==> src/rtl/cpu_pkg.sv <==
// Shared types for the CSC244 register-file controller.
// Opcodes, ALU encodings, FSM states and IR field positions.
package cpu_pkg;

  typedef enum logic [3:0] {
    OP_LOAD = 4'd0,
    OP_COPY = 4'd1,
    OP_ADD  = 4'd2,
    OP_SUB  = 4'd3,
    OP_INV  = 4'd4,
    OP_FLIP = 4'd5
  } opcode_e;

  localparam logic [1:0] ALU_ADD  = 2'b00;
  localparam logic [1:0] ALU_SUB  = 2'b01;
  localparam logic [1:0] ALU_INV  = 2'b10;
  localparam logic [1:0] ALU_FLIP = 2'b11;

  typedef enum logic [1:0] {
    S_IDLE = 2'd0,
    S_T1   = 2'd1,
    S_T2   = 2'd2
  } state_e;

  typedef enum logic [1:0] {
    C_LOAD = 2'd0,
    C_COPY = 2'd1,
    C_ALU  = 2'd2,
    C_ILL  = 2'd3
  } iclass_e;

  localparam int IR_W  = 10;
  localparam int RX_HI = 9;
  localparam int RX_LO = 8;
  localparam int RY_HI = 7;
  localparam int RY_LO = 6;
  localparam int OP_LO = 0;

endpackage

==> src/rtl/instr_decode.sv <==
// Combinational IR decoder for reg_ctrl_fsm.
// Splits the IR into register fields, class and ALU op.
module instr_decode
  import cpu_pkg::*;
#(
  parameter int OPW = 4
) (
  input  logic [IR_W-1:0] ir,
  output logic [1:0]      rx,
  output logic [1:0]      ry,
  output iclass_e         cls,
  output logic [1:0]      aluop
);

  logic [OPW-1:0] op;
  logic           unused_bits;

  assign op          = ir[OP_LO+OPW-1:OP_LO];
  assign unused_bits = ^ir[5:4];

  // Opcode to class and ALU function
  always_comb begin
    rx    = ir[RX_HI:RX_LO];
    ry    = ir[RY_HI:RY_LO];
    cls   = C_ILL;
    aluop = ALU_ADD;
    unique case (1'b1)
      (op == OPW'(OP_LOAD)): cls = C_LOAD;
      (op == OPW'(OP_COPY)): cls = C_COPY;
      (op == OPW'(OP_ADD)): begin
        cls   = C_ALU;
        aluop = ALU_ADD;
      end
      (op == OPW'(OP_SUB)): begin
        cls   = C_ALU;
        aluop = ALU_SUB;
      end
      (op == OPW'(OP_INV)): begin
        cls   = C_ALU;
        aluop = ALU_INV;
      end
      (op == OPW'(OP_FLIP)): begin
        cls   = C_ALU;
        aluop = ALU_FLIP;
      end
      default: cls = C_ILL;
    endcase
  end

endmodule

==> src/rtl/reg_ctrl_fsm.sv <==
// Multi-cycle register-file controller (IDLE/T1/T2).
// Define REG_CTRL_TRAP_EN to add the sticky Err port.
module reg_ctrl_fsm
  import cpu_pkg::*;
#(
  parameter int OPW = 4
) (
  input  logic            CLKb,
  input  logic            RSTb,
  input  logic            Execute,
  input  logic [IR_W-1:0] IR,
  output logic            ENW,
  output logic [1:0]      WRA,
  output logic            ENR0,
  output logic [1:0]      RDA0,
  output logic            ENR1,
  output logic [1:0]      RDA1,
  output logic            ExtEn,
  output logic            GLd,
  output logic            GEn,
  output logic [1:0]      AluOp,
  output logic            Busy,
  output logic            Done
`ifdef REG_CTRL_TRAP_EN
  ,
  output logic            Err
`endif
);

  state_e          state;
  logic [IR_W-1:0] ir_q;
  logic            ex_prev;
  logic [IR_W-1:0] dec_ir;
  logic [1:0]      d_rx;
  logic [1:0]      d_ry;
  iclass_e         d_cls;
  logic [1:0]      d_alu;
  logic            start;

  // In IDLE decode the incoming word so T1 outputs can be registered
  assign dec_ir = (state == S_IDLE) ? IR : ir_q;
  assign start  = (state == S_IDLE) && Execute && !ex_prev;

  instr_decode #(
    .OPW(OPW)
  ) u_dec (
    .ir   (dec_ir),
    .rx   (d_rx),
    .ry   (d_ry),
    .cls  (d_cls),
    .aluop(d_alu)
  );

  // State, IR latch, edge detector and registered Moore outputs
  always_ff @(posedge CLKb) begin
    if (!RSTb) begin
      state   <= S_IDLE;
      ir_q    <= '0;
      ex_prev <= 1'b1;
      ENW     <= 1'b0;
      WRA     <= 2'd0;
      ENR0    <= 1'b0;
      RDA0    <= 2'd0;
      ENR1    <= 1'b0;
      RDA1    <= 2'd0;
      ExtEn   <= 1'b0;
      GLd     <= 1'b0;
      GEn     <= 1'b0;
      AluOp   <= 2'd0;
      Busy    <= 1'b0;
      Done    <= 1'b0;
`ifdef REG_CTRL_TRAP_EN
      Err     <= 1'b0;
`endif
    end else begin
      ex_prev <= Execute;
      ENW     <= 1'b0;
      WRA     <= 2'd0;
      ENR0    <= 1'b0;
      RDA0    <= 2'd0;
      ENR1    <= 1'b0;
      RDA1    <= 2'd0;
      ExtEn   <= 1'b0;
      GLd     <= 1'b0;
      GEn     <= 1'b0;
      AluOp   <= 2'd0;
      Busy    <= 1'b0;
      Done    <= 1'b0;
      unique case (state)
        S_IDLE: begin
          if (start) begin
            ir_q  <= IR;
            state <= S_T1;
            Busy  <= 1'b1;
`ifdef REG_CTRL_TRAP_EN
            Err   <= (d_cls == C_ILL);
`endif
            unique case (d_cls)
              C_LOAD: begin
                ExtEn <= 1'b1;
                ENW   <= 1'b1;
                WRA   <= d_rx;
                Done  <= 1'b1;
              end
              C_COPY: begin
                ENR0 <= 1'b1;
                RDA0 <= d_ry;
                ENW  <= 1'b1;
                WRA  <= d_rx;
                Done <= 1'b1;
              end
              C_ALU: begin
                ENR1  <= 1'b1;
                RDA1  <= d_rx;
                ENR0  <= 1'b1;
                RDA0  <= d_ry;
                AluOp <= d_alu;
                GLd   <= 1'b1;
              end
              default: Done <= 1'b1;
            endcase
          end
        end
        S_T1: begin
          if (d_cls == C_ALU) begin
            state <= S_T2;
            Busy  <= 1'b1;
            GEn   <= 1'b1;
            ENW   <= 1'b1;
            WRA   <= d_rx;
            Done  <= 1'b1;
          end else begin
            state <= S_IDLE;
          end
        end
        default: state <= S_IDLE;
      endcase
    end
  end

endmodule

==> config.mk <==
export PLATFORM = asap7
export DESIGN_NAME = reg_ctrl_fsm
export DESIGN_NICKNAME = d
export VERILOG_FILES = /design/src/rtl/cpu_pkg.sv /design/src/rtl/instr_decode.sv /design/src/rtl/reg_ctrl_fsm.sv
export SDC_FILE = /design/constraint.sdc
export NUM_CORES = 1
export LEC_CHECK = 0
export BUFFER_PORTS_ARGS = -buffer_cell BUFx4_ASAP7_75t_R
export CAP_MARGIN = 20
export CELL_PAD_IN_SITES_DETAIL_PLACEMENT = 0
export CELL_PAD_IN_SITES_GLOBAL_PLACEMENT = 1
export CORE_ASPECT_RATIO = 0.75
export CORE_UTILIZATION = 45
export CORNER = BC
export DETAILED_ROUTE_END_ITERATION = 8
export GPL_TIMING_DRIVEN = 0
export PLACE_DENSITY_LB_ADDON = 0.1
export SETUP_SLACK_MARGIN = 20.0
export SLEW_MARGIN = 40
export SYNTH_ARGS = -nofsm -noshare
export SYNTH_HDL_FRONTEND = slang
export SYNTH_HIERARCHICAL = 1
export SYNTH_MINIMUM_KEEP_SIZE = 0
export SYNTH_SLANG_ARGS = --single-unit
export TNS_END_PERCENT = 1
==> constraint.sdc <==
# times in ps, capacitances in fF
create_clock -name CLKb -period 540 [get_ports CLKb]
set_clock_uncertainty 10 [all_clocks]
set_input_delay 81 -clock CLKb [delete_from_list [all_inputs] [get_ports CLKb]]
set_output_delay 81 -clock CLKb [all_outputs]
set_load 3 [all_outputs]
==> metrics.md, run 1 <==
| Metric | Value |
|---|---|
| H-tree levels | `1` |
| Top delay family on crit path | `compound AO/OA/AOI/OAI gates` |
| Detail Placement HPWL | `194 um` |
| Final Hold Fails | `0` |
| Tmin final | `257 ps` |
| Share of cells above drive strength 1 | `50.9%` |
| Wire per inst | `1.23 um` |
| Power per Cell Area | `6280 nW/um^2` |
| Kind of critical path | `reg2reg` |
| Resize count post-CTS | `0` |
| Die area | `65.5 um^2` |
| Initial Utilization | `46.6%` |
| Setup TNS | `0 ps` |
| Pint | `0.0964 mW` |
| Vias in the first global route | `1070` |
| First-pass GRT wire length | `420 um` |
| Max Slew Vio Count | `0` |
| Synth Instances | `131` |
| Worst slew pin tran | `47.0 ps` |
| Port Buffers | `26` |
| Fmax | `3890 MHz` |
| Reg clk slew, reported paths | `33 ps` |
| ANT cells | `0` |
| Cell Chain, Critical Path | `NAND2x1 -> BUFx2 -> NAND2x1 -> OA21x2 -> AO21x1 -> AO21x1 -> INVx1 -> AND4x2 -> OA211x2` |
| Slew HR | `85.3%` |
| Critical Path RT | `560 ps` |
| Core area | `35.7 um^2` |
| Setup violations, final | `0` |
| Max Cap Viol | `0` |
| Buf/Inv on CP | `2` |
| GPL Wtd Cong | `0.473` |
| Crit-path slowest cell | `DFFHQNx1` |
| Fin nets | `175` |
| Switching share of power | `25.7%` |
| Crit path DAT | `277 ps` |
| Root buf cell | `BUFx2` |
| Worst Setup End Kind | `register` |
| Die Y | `7.27 um` |
| Remaining antenna violation count | `0` |
| Total CTS buffers | `3` |
| Total number of vias | `1035` |
| Final period utilization | `47.7%` |
| Slowest stage delay, CP | `57 ps` |
| Reg power frac | `58.6%` |
| CTS sink cnt | `26` |
| CTS tree | `done` |
| DRC viols | `0` |
| Fill count | `213` |
| Pre-CTS setup slack | `284 ps` |
| Net Count, Synth | `144` |
| Min-Delay Path Class | `reg2reg` |
| Final Worst Setup Slack | `283 ps` |
| Netlist Area Pre-Place | `16.6 um^2` |
| Max clock buf depth | `2` |
| DR vias/cell | `5.20` |
| Num rows | `19` |
| Area growth syn-to-layout | `24.4%` |
| First-pass DRT Iterations | `2` |
| P_leak | `14.0 nW` |
| Die boundary width | `9.02 um` |
| Post-CTS setup buffer count | `0` |
| RSZ-0062 raised after global routing | `no` |
| Worst-path maximum fanout | `8` |
| Average size of a mapped cell | `0.127 um^2` |
| Combinational share of power | `17.2%` |
| Clock Power Share | `24.2%` |
| WL final | `244 um` |
| Peak supply drop | `0.00151 V` |
| Hold_buf cts | `0` |
| Insertion delay to the later sink of the worst-skew pair | `38 ps` |
| DR iter-0 viols | `14` |
| Synth Warn # | `33` |
| IO Count | `29` |
| Gr usage total | `5.15%` |
| Run status | `complete, no violations` |
| Largest net degree at the start of global routing | `16` |
| GR Overflow Total | `0` |
| Setup crit start kind | `register` |
| Switching power | `0.0334 mW` |
==> final cells by class <==
| type | instances | area (um^2) | area share [%] |
|---|---|---|---|
| Multi-Input combinational cell | 66 | 6.97 | 33.7 |
| Clock inverter | 1 | 0.0729 | 0.352 |
| Tap cell | 38 | 1.11 | 5.36 |
| Inverter | 29 | 1.27 | 6.13 |
| Sequential cell | 26 | 7.58 | 36.6 |
| Buffer | 10 | 0.816 | 3.95 |
| Timing Repair Buffer | 26 | 2.65 | 12.8 |
| Clock buffer | 3 | 0.219 | 1.06 |
==> worst reg2reg max path, stage by stage (launching register included) <==
cell and delay, ps:
DFFHQNx1 57, NAND2x1 17, BUFx2 28, NAND2x1 10
OA21x2 19, AO21x1 19, AO21x1 21, INVx1 17
AND4x2 31, OA211x2 21
==> worst paths after layout <==
check | start | end | slack (ps) | cells after the start
setup / recovery | state[1] | WRA[0] | 283 | 9
hold / removal | ex_prev | state[0] | 45 | 1
hold reg to reg | ex_prev | state[0] | 45 | 1
setup reg to reg | state[1] | WRA[0] | 283 | 9
==> metrics by stage <==
stage	utilization [%]	instance area [um^2]	total power [mW]	instances	hold WS, ps
floorplan	-	16.6	0.0958	131	40.4
global placement	57.1	20.4	0.101	195	42.7
detailed placement	57.1	20.4	0.101	195	43.4
CTS	57.9	20.7	0.131	199	45.7
global route	57.9	20.7	0.134	199	48.1
finish	57.9	20.7	0.130	199	45.4
==> layer usage <==
metal | vias to the layer above | GRT usage [%] | wire length, um
M7 | - | 0 | 0
M6 | 0 | 0 | 0
M5 | 0 | 1.73 | 9
M4 | 11 | 3.22 | 27
M3 | 38 | 10.2 | 108
M2 | 521 | 10.2 | 98
M1 | 465 | - | -
==> cells in the final DEF, fill, tap and decap left out <==
cell      instances
BUFx2            11
AND4x1            2
INVx1            29
NAND2x1          11
AND4x2            2
BUFx6f            1
INVx3             1
AO21x1            3
AND3x1            6
OA211x2          10
BUFx4            26
XOR2x1            1
AND2x4            4
DFFHQNx1         26
XOR2x2            1
AND2x2            3
OA21x2           11
NOR2x1            1
BUFx3             1
OR2x2             8
AND3x2            1
AND5x2            1
OR3x4             1
==> registers in the layout (all words and copies together), names as in the netlist <==
signal and count:
ENW 1, RDA0 2, ex_prev 1, WRA 2, GEn 1, ExtEn 1, state 2, ir_q 8
GLd 1, RDA1 2, Busy 1, ENR0 1, AluOp 2, Done 1
==> power groups by stage <==
| stage | Clock (mW) | Combinational [mW] | Sequential, mW |
|---|---|---|---|
| floorplan | 0 | 0.0171 | 0.0788 |
| global placement | 0 | 0.0223 | 0.0788 |
| detailed placement | 0 | 0.0225 | 0.0789 |
| CTS | 0.0320 | 0.0226 | 0.0760 |
| global route | 0.0339 | 0.0235 | 0.0762 |
| finish | 0.0314 | 0.0224 | 0.0760 |
No activity file was read; power rests on OpenSTA's default activity.
==> run 2: changes to the inputs <==
--- a/config.mk
+++ b/config.mk
@@ -10,7 +10,7 @@
 export CELL_PAD_IN_SITES_DETAIL_PLACEMENT = 0
 export CELL_PAD_IN_SITES_GLOBAL_PLACEMENT = 1
 export CORE_ASPECT_RATIO = 0.75
-export CORE_UTILIZATION = 45
+export CORE_UTILIZATION = 42
 export CORNER = BC
 export DETAILED_ROUTE_END_ITERATION = 8
 export GPL_TIMING_DRIVEN = 0
==> constraint.sdc (replaced) <==
# times in ps, capacitances in fF
create_clock -name CLKb -period 251 [get_ports CLKb]
set_clock_uncertainty 10 [all_clocks]
set_input_delay 37.65 -clock CLKb [delete_from_list [all_inputs] [get_ports CLKb]]
set_output_delay 37.65 -clock CLKb [all_outputs]
set_load 3 [all_outputs]
==> run 2 against run 1 <==
Worst setup slack got worse by 260 ps. Combinational power increased by 120%. Sequential power increased by 110%. Power increased by 120%. Register-to-register slack got worse by 260 ps. Worst hold slack got worse by 40 ps. Clock-buffer cell count unchanged. Utilization decreased by 1.1 points.
==> metrics.md, run 2 (same netlist as run 1, synthesis figures left out) <==
| Metric | Value |
|---|---|
| DRC viols | `0` |
| Worst slew pin tran | `44.7 ps` |
| Crit path DAT | `247 ps` |
| Insertion delay to the later sink of the worst-skew pair | `38 ps` |
| Switching power | `0.0726 mW` |
| Pint | `0.208 mW` |
| Setup TNS | `0 ps` |
| Die boundary width | `9.27 um` |
| Util after Layout | `56.8%` |
| CTS tree | `done` |
| Kind of critical path | `reg2reg` |
| Die area | `69.0 um^2` |
| Tmin final | `225 ps` |
| Reg clk slew, reported paths | `33 ps` |
| Placed Area | `20.5 um^2` |
| Run status | `complete, no violations` |
| DR iter-0 viols | `19` |
| Max clock buf depth | `2` |
| Fmax | `4440 MHz` |
| Min-Delay Path Class | `in2reg` |
| Peak supply drop | `0.00330 V` |
| ANT cells | `0` |
| Share of cells above drive strength 1 | `54.6%` |
| Max Cap Viol | `0` |
| Remaining antenna violation count | `0` |
| Slew HR | `86.0%` |
| Most common cell after layout, fill and taps aside | `INVx1` |
| DR vias/cell | `5.20` |
| Max reg flops | `8` |
| Gr usage total | `4.75%` |
| Power per Cell Area | `13300 nW/um^2` |
| GPL Wtd Cong | `0.459` |
| H-tree levels | `1` |
| Num rows | `19` |
| Initial Utilization | `44.8%` |
| Core area | `37.1 um^2` |
| Clock Power Share | `24.2%` |
| Worst Setup End Kind | `register` |
| Wire per inst | `1.21 um` |
| Final period utilization | `89.7%` |
| First-pass DRT Iterations | `4` |
| Design Area, Final | `21.1 um^2` |
| First-pass GRT wire length | `426 um` |
| Total power | `0.281 mW` |
| IO Count | `29` |
| Detail Placement HPWL | `194 um` |
| Fin nets | `177` |
| Reg power frac | `58.2%` |
| Worst-path maximum fanout | `8` |
| Critical Path RT | `273 ps` |
| Die Y | `7.45 um` |
| Total number of vias | `1046` |
| Root buf cell | `BUFx2` |
| Area growth syn-to-layout | `26.6%` |
| Total CTS buffers | `3` |
| Vias in the first global route | `1017` |
| Largest Register | `ir_q` |
| RSZ-0062 raised after global routing | `no` |
| Final Hold Fails | `0` |
| GR Overflow Total | `0` |
| WL final | `244 um` |
| Max Slew Vio Count | `0` |
| CTS sink cnt | `26` |
| P_leak | `14.6 nW` |
| Most frequent cells in the layout | `INVx1, BUFx4, DFFHQNx1` |
| Setup crit start kind | `register` |
| Largest net degree at the start of global routing | `16` |
| Setup violations, final | `0` |
| Port Buffers | `26` |
| Switching share of power | `25.8%` |
| Combinational share of power | `17.6%` |
[run 2: power by group through the flow]
stage / combinational, mW / clock [mW] / sequential, mW
finish: 0.0496 / 0.0680 / 0.163
global route: 0.0516 / 0.0756 / 0.164
CTS: 0.0496 / 0.0704 / 0.163
detailed placement: 0.0489 / 0 / 0.170
global placement: 0.0486 / 0 / 0.170
floorplan: 0.0374 / 0 / 0.169
[run 2: worst max-delay path, cell delays in order (launching register included)]
cell	delay (ps)
DFFHQNx2	51
NAND2x2	14
BUFx6f	17
NAND2x1	7
OA21x2	18
AO21x1	18
AO21x2	22
INVx2	10
AND4x2	30
OA211x2	21
[run 2: repair_timing]
item,4_1_cts,5_1_grt
hold buffers,0,0
endpoints found under the setup margin,8,2
pin swaps,0,3
resized for setup,1,2
setup buffers,2,0
[run 2: final cells by class]
| cell class | instances | area, um^2 |
|---|---|---|
| fill | 194 | 16.1 |
| sequential | 26 | 7.61 |
| multi-input combinational | 66 | 7.04 |
| timing repair buffer | 28 | 2.83 |
| inverter | 29 | 1.28 |
| tap | 38 | 1.11 |
| buffer | 10 | 0.904 |
| clock buffer | 3 | 0.219 |
| clock inverter | 1 | 0.0729 |
[run 2: routing by layer]
metal | vias up | GRT usage, % | wire (um)
M7 | - | 0 | 0
M6 | 0 | 0 | 0
M5 | 0 | 1.47 | 9
M4 | 11 | 2.34 | 18
M3 | 49 | 8.65 | 101
M2 | 517 | 10.9 | 114
M1 | 469 | - | -
[run 2: path summary, 6_finish.rpt]
| kind | start | endpoint | slack [ps] | cells past startpoint |
|---|---|---|---|---|
| max | state[0] | WRA[1] | 26 | 9 |
| min | Execute | ex_prev | 6 | 3 |
| max reg2reg | state[0] | WRA[1] | 26 | 9 |
| min reg2reg | ex_prev | state[0] | 43 | 1 |
[run 2: through the flow]
stage	setup slack [ps]	instances	hold slack, ps
6_report	25.8	201	5.71
5_1_grt	20.3	201	4.72
4_1_cts	24.8	201	5.28
3_5_place_dp	12.1	195	43.2
3_3_place_gp	12.4	195	42.5
2_1_floorplan	20.9	131	28.2
==> run 3: changes to the inputs <==
--- a/config.mk
+++ b/config.mk
@@ -10,7 +10,8 @@
 export CELL_PAD_IN_SITES_DETAIL_PLACEMENT = 0
 export CELL_PAD_IN_SITES_GLOBAL_PLACEMENT = 1
 export CORE_ASPECT_RATIO = 0.75
-export CORE_UTILIZATION = 42
+export CORE_MARGIN = 2.5
+export CORE_UTILIZATION = 40
 export CORNER = BC
 export DETAILED_ROUTE_END_ITERATION = 8
 export GPL_TIMING_DRIVEN = 0
@@ -19,7 +20,5 @@
 export SLEW_MARGIN = 40
 export SYNTH_ARGS = -nofsm -noshare
 export SYNTH_HDL_FRONTEND = slang
-export SYNTH_HIERARCHICAL = 1
-export SYNTH_MINIMUM_KEEP_SIZE = 0
 export SYNTH_SLANG_ARGS = --single-unit
 export TNS_END_PERCENT = 1
==> run 3 against run 2 <==
Register-to-register slack improved by 12 ps. Clock-buffer cell count stayed put. Critical path depth fell by 2. Synthesized cell count fell by 15%.
==> metrics.md, run 3 <==
| Metric | Value |
|---|---|
| Run status | `complete, no violations` |
| Initial Utilization | `43.2%` |
| Worst slew pin tran | `47.1 ps` |
| ANT cells | `0` |
| RSZ-0062 raised after global routing | `no` |
| Final period utilization | `84.9%` |
| Wire per inst | `1.56 um` |
| Async SR Flop Fraction | `0%` |
| Fill count | `197` |
| Placed cells | `173` |
| FF+latch count, synth | `24` |
| Most frequent cells in the layout | `BUFx4, DFFHQNx1, INVx1` |
| Total power | `0.249 mW` |
| Fmax | `4690 MHz` |
| Final Hold Fails | `0` |
| Die Y | `10.2 um` |
| Design Area, Final | `18.4 um^2` |
| Top-count cell post-synth | `DFFHQNx1` |
| Slew HR | `85.3%` |
| Share of cells above drive strength 1 | `37.6%` |
| Insertion delay to the later sink of the worst-skew pair | `36 ps` |
| Remaining antenna violation count | `0` |
| Hold_ws | `5.37 ps` |
| Fin nets | `155` |
| Gr usage total | `2.91%` |
| Worst-path maximum fanout | `7` |
| Pre-CTS setup slack | `39.9 ps` |
| Adder and majority gate portion of the synthesized area | `0%` |
| Synth area leaders | `DFFHQNx1, NAND2x1, INVx1` |
| Average size of a mapped cell | `0.130 um^2` |
| Max Slew Vio Count | `0` |
| Multi-input logic area | `5.69 um^2` |
| Power per Cell Area | `13600 nW/um^2` |
| WL final | `276 um` |
| Detail Placement HPWL | `230 um` |
| Peak supply drop | `0.00271 V` |
| Final Worst Setup Slack | `37.8 ps` |
| Total number of vias | `937` |
| Simple-gate share of the synthesized area | `28.3%` |
| Die boundary width | `11.9 um` |
| Seq. cell area | `7.00 um^2` |
| H-tree levels | `1` |
| Most common cell after layout, fill and taps aside | `BUFx4` |
| GPL Wtd Cong | `0.466` |
| Kind of critical path | `reg2reg` |
| Die area | `122 um^2` |
| DRC viols | `0` |
| IO Count | `29` |
| Min-Delay Path Class | `in2reg` |
| Setup TNS | `0 ps` |
| DR vias/cell | `5.29` |
| DR iter-0 viols | `32` |
| Hold_buf cts | `0` |
| Port Buffers | `26` |
| Tmin final | `213 ps` |
| Synth Warn # | `1` |
| Num rows | `18` |
| Max clock buf depth | `2` |
| Max Cap Viol | `0` |
| Compound-cell area share of the yosys netlist | `11.2%` |
| Synth Instances | `111` |
| Setup crit start kind | `register` |
| Placed Area | `18.1 um^2` |
| Commonest cells post-synth | `DFFHQNx1, INVx1, NAND2x1, OA211x2, AND5x1` |
| Seq/Total Area, Yosys | `48.6%` |
| P_leak | `11.9 nW` |
| Crit path DAT | `232 ps` |
| Post-CTS setup buffer count | `0` |
| Netlist Area Pre-Place | `14.4 um^2` |
| Area growth syn-to-layout | `27.8%` |
| Max reg flops | `6` |
| Resize count post-CTS | `0` |
| Net Count, Synth | `124` |
| Root buf cell | `BUFx2` |
| First-pass GRT wire length | `441 um` |
| CTS tree | `done` |
| Largest family of logic cells by synthesized area | `simple AND/OR/NAND/NOR gates` |
| Total CTS buffers | `3` |
| Setup violations, final | `0` |
| Post-synth top flop | `DFFHQNx1` |
| Core area | `33.3 um^2` |
| Reg clk slew, reported paths | `30 ps` |
| First-pass DRT Iterations | `2` |
| Xor/xnor share of the synthesized area | `0%` |
| Synth cell types | `22` |
| Vias in the first global route | `895` |
| Util after Layout | `55.2%` |
| CTS sink cnt | `24` |
| GR Overflow Total | `0` |
| Largest net degree at the start of global routing | `15` |
| Non-Filler Instances | `177` |
| Largest Register | `ir_q` |
| Critical Path RT | `270 ps` |
| Post-synth top area share | `48.6%` |
| Worst Setup End Kind | `register` |
| Area leader, netlist | `DFFHQNx1` |
[run 3: worst max-delay path: stages, from the launching register on]
cell and delay, ps:
DFFHQNx1 43, BUFx6f 16, NAND2x1 18, OR3x1 28
OA211x2 29, OR4x1 29, BUFx6f 17, NAND2x1 11
[run 3: area by class of cell]
class / instances / area share, %
clock buffer: 3 / 1.19
clock inverter: 1 / 0.397
multi-input combinational: 56 / 30.9
tap: 36 / 5.71
buffer: 6 / 3.17
sequential: 24 / 38.1
timing repair buffer: 26 / 14.4
inverter: 25 / 6.11
[run 3: final timing paths]
check           start      end  slack, ps  cells after the start
min reg2reg   ir_q[9]   WRA[1]         28                      1
max reg2reg  state[1]      ENW         38                      7
max          state[1]      ENW         38                      7
min           Execute  ex_prev          5                      3
[run 3: power by group]
group	internal, mW	switching, mW
logic	0.0171	0.0172
registers	0.148	0.00203
clock network	0.0187	0.0460
[run 3: cells by family after synthesis]
group	after synthesis
flops	24
buf+inv	31
simple gates	43
compound gates	13
[run 3: per-layer routing]
metal	part of all wire (%)	vias up	global-route usage (%)	wire length (um)
M1	-	414	-	-
M2	43	462	6.47	119
M3	39	48	4.65	108
M4	12	13	2.25	34
M5	5.1	0	1.01	14
M6	0	0	0	0
M7	0	-	0	0
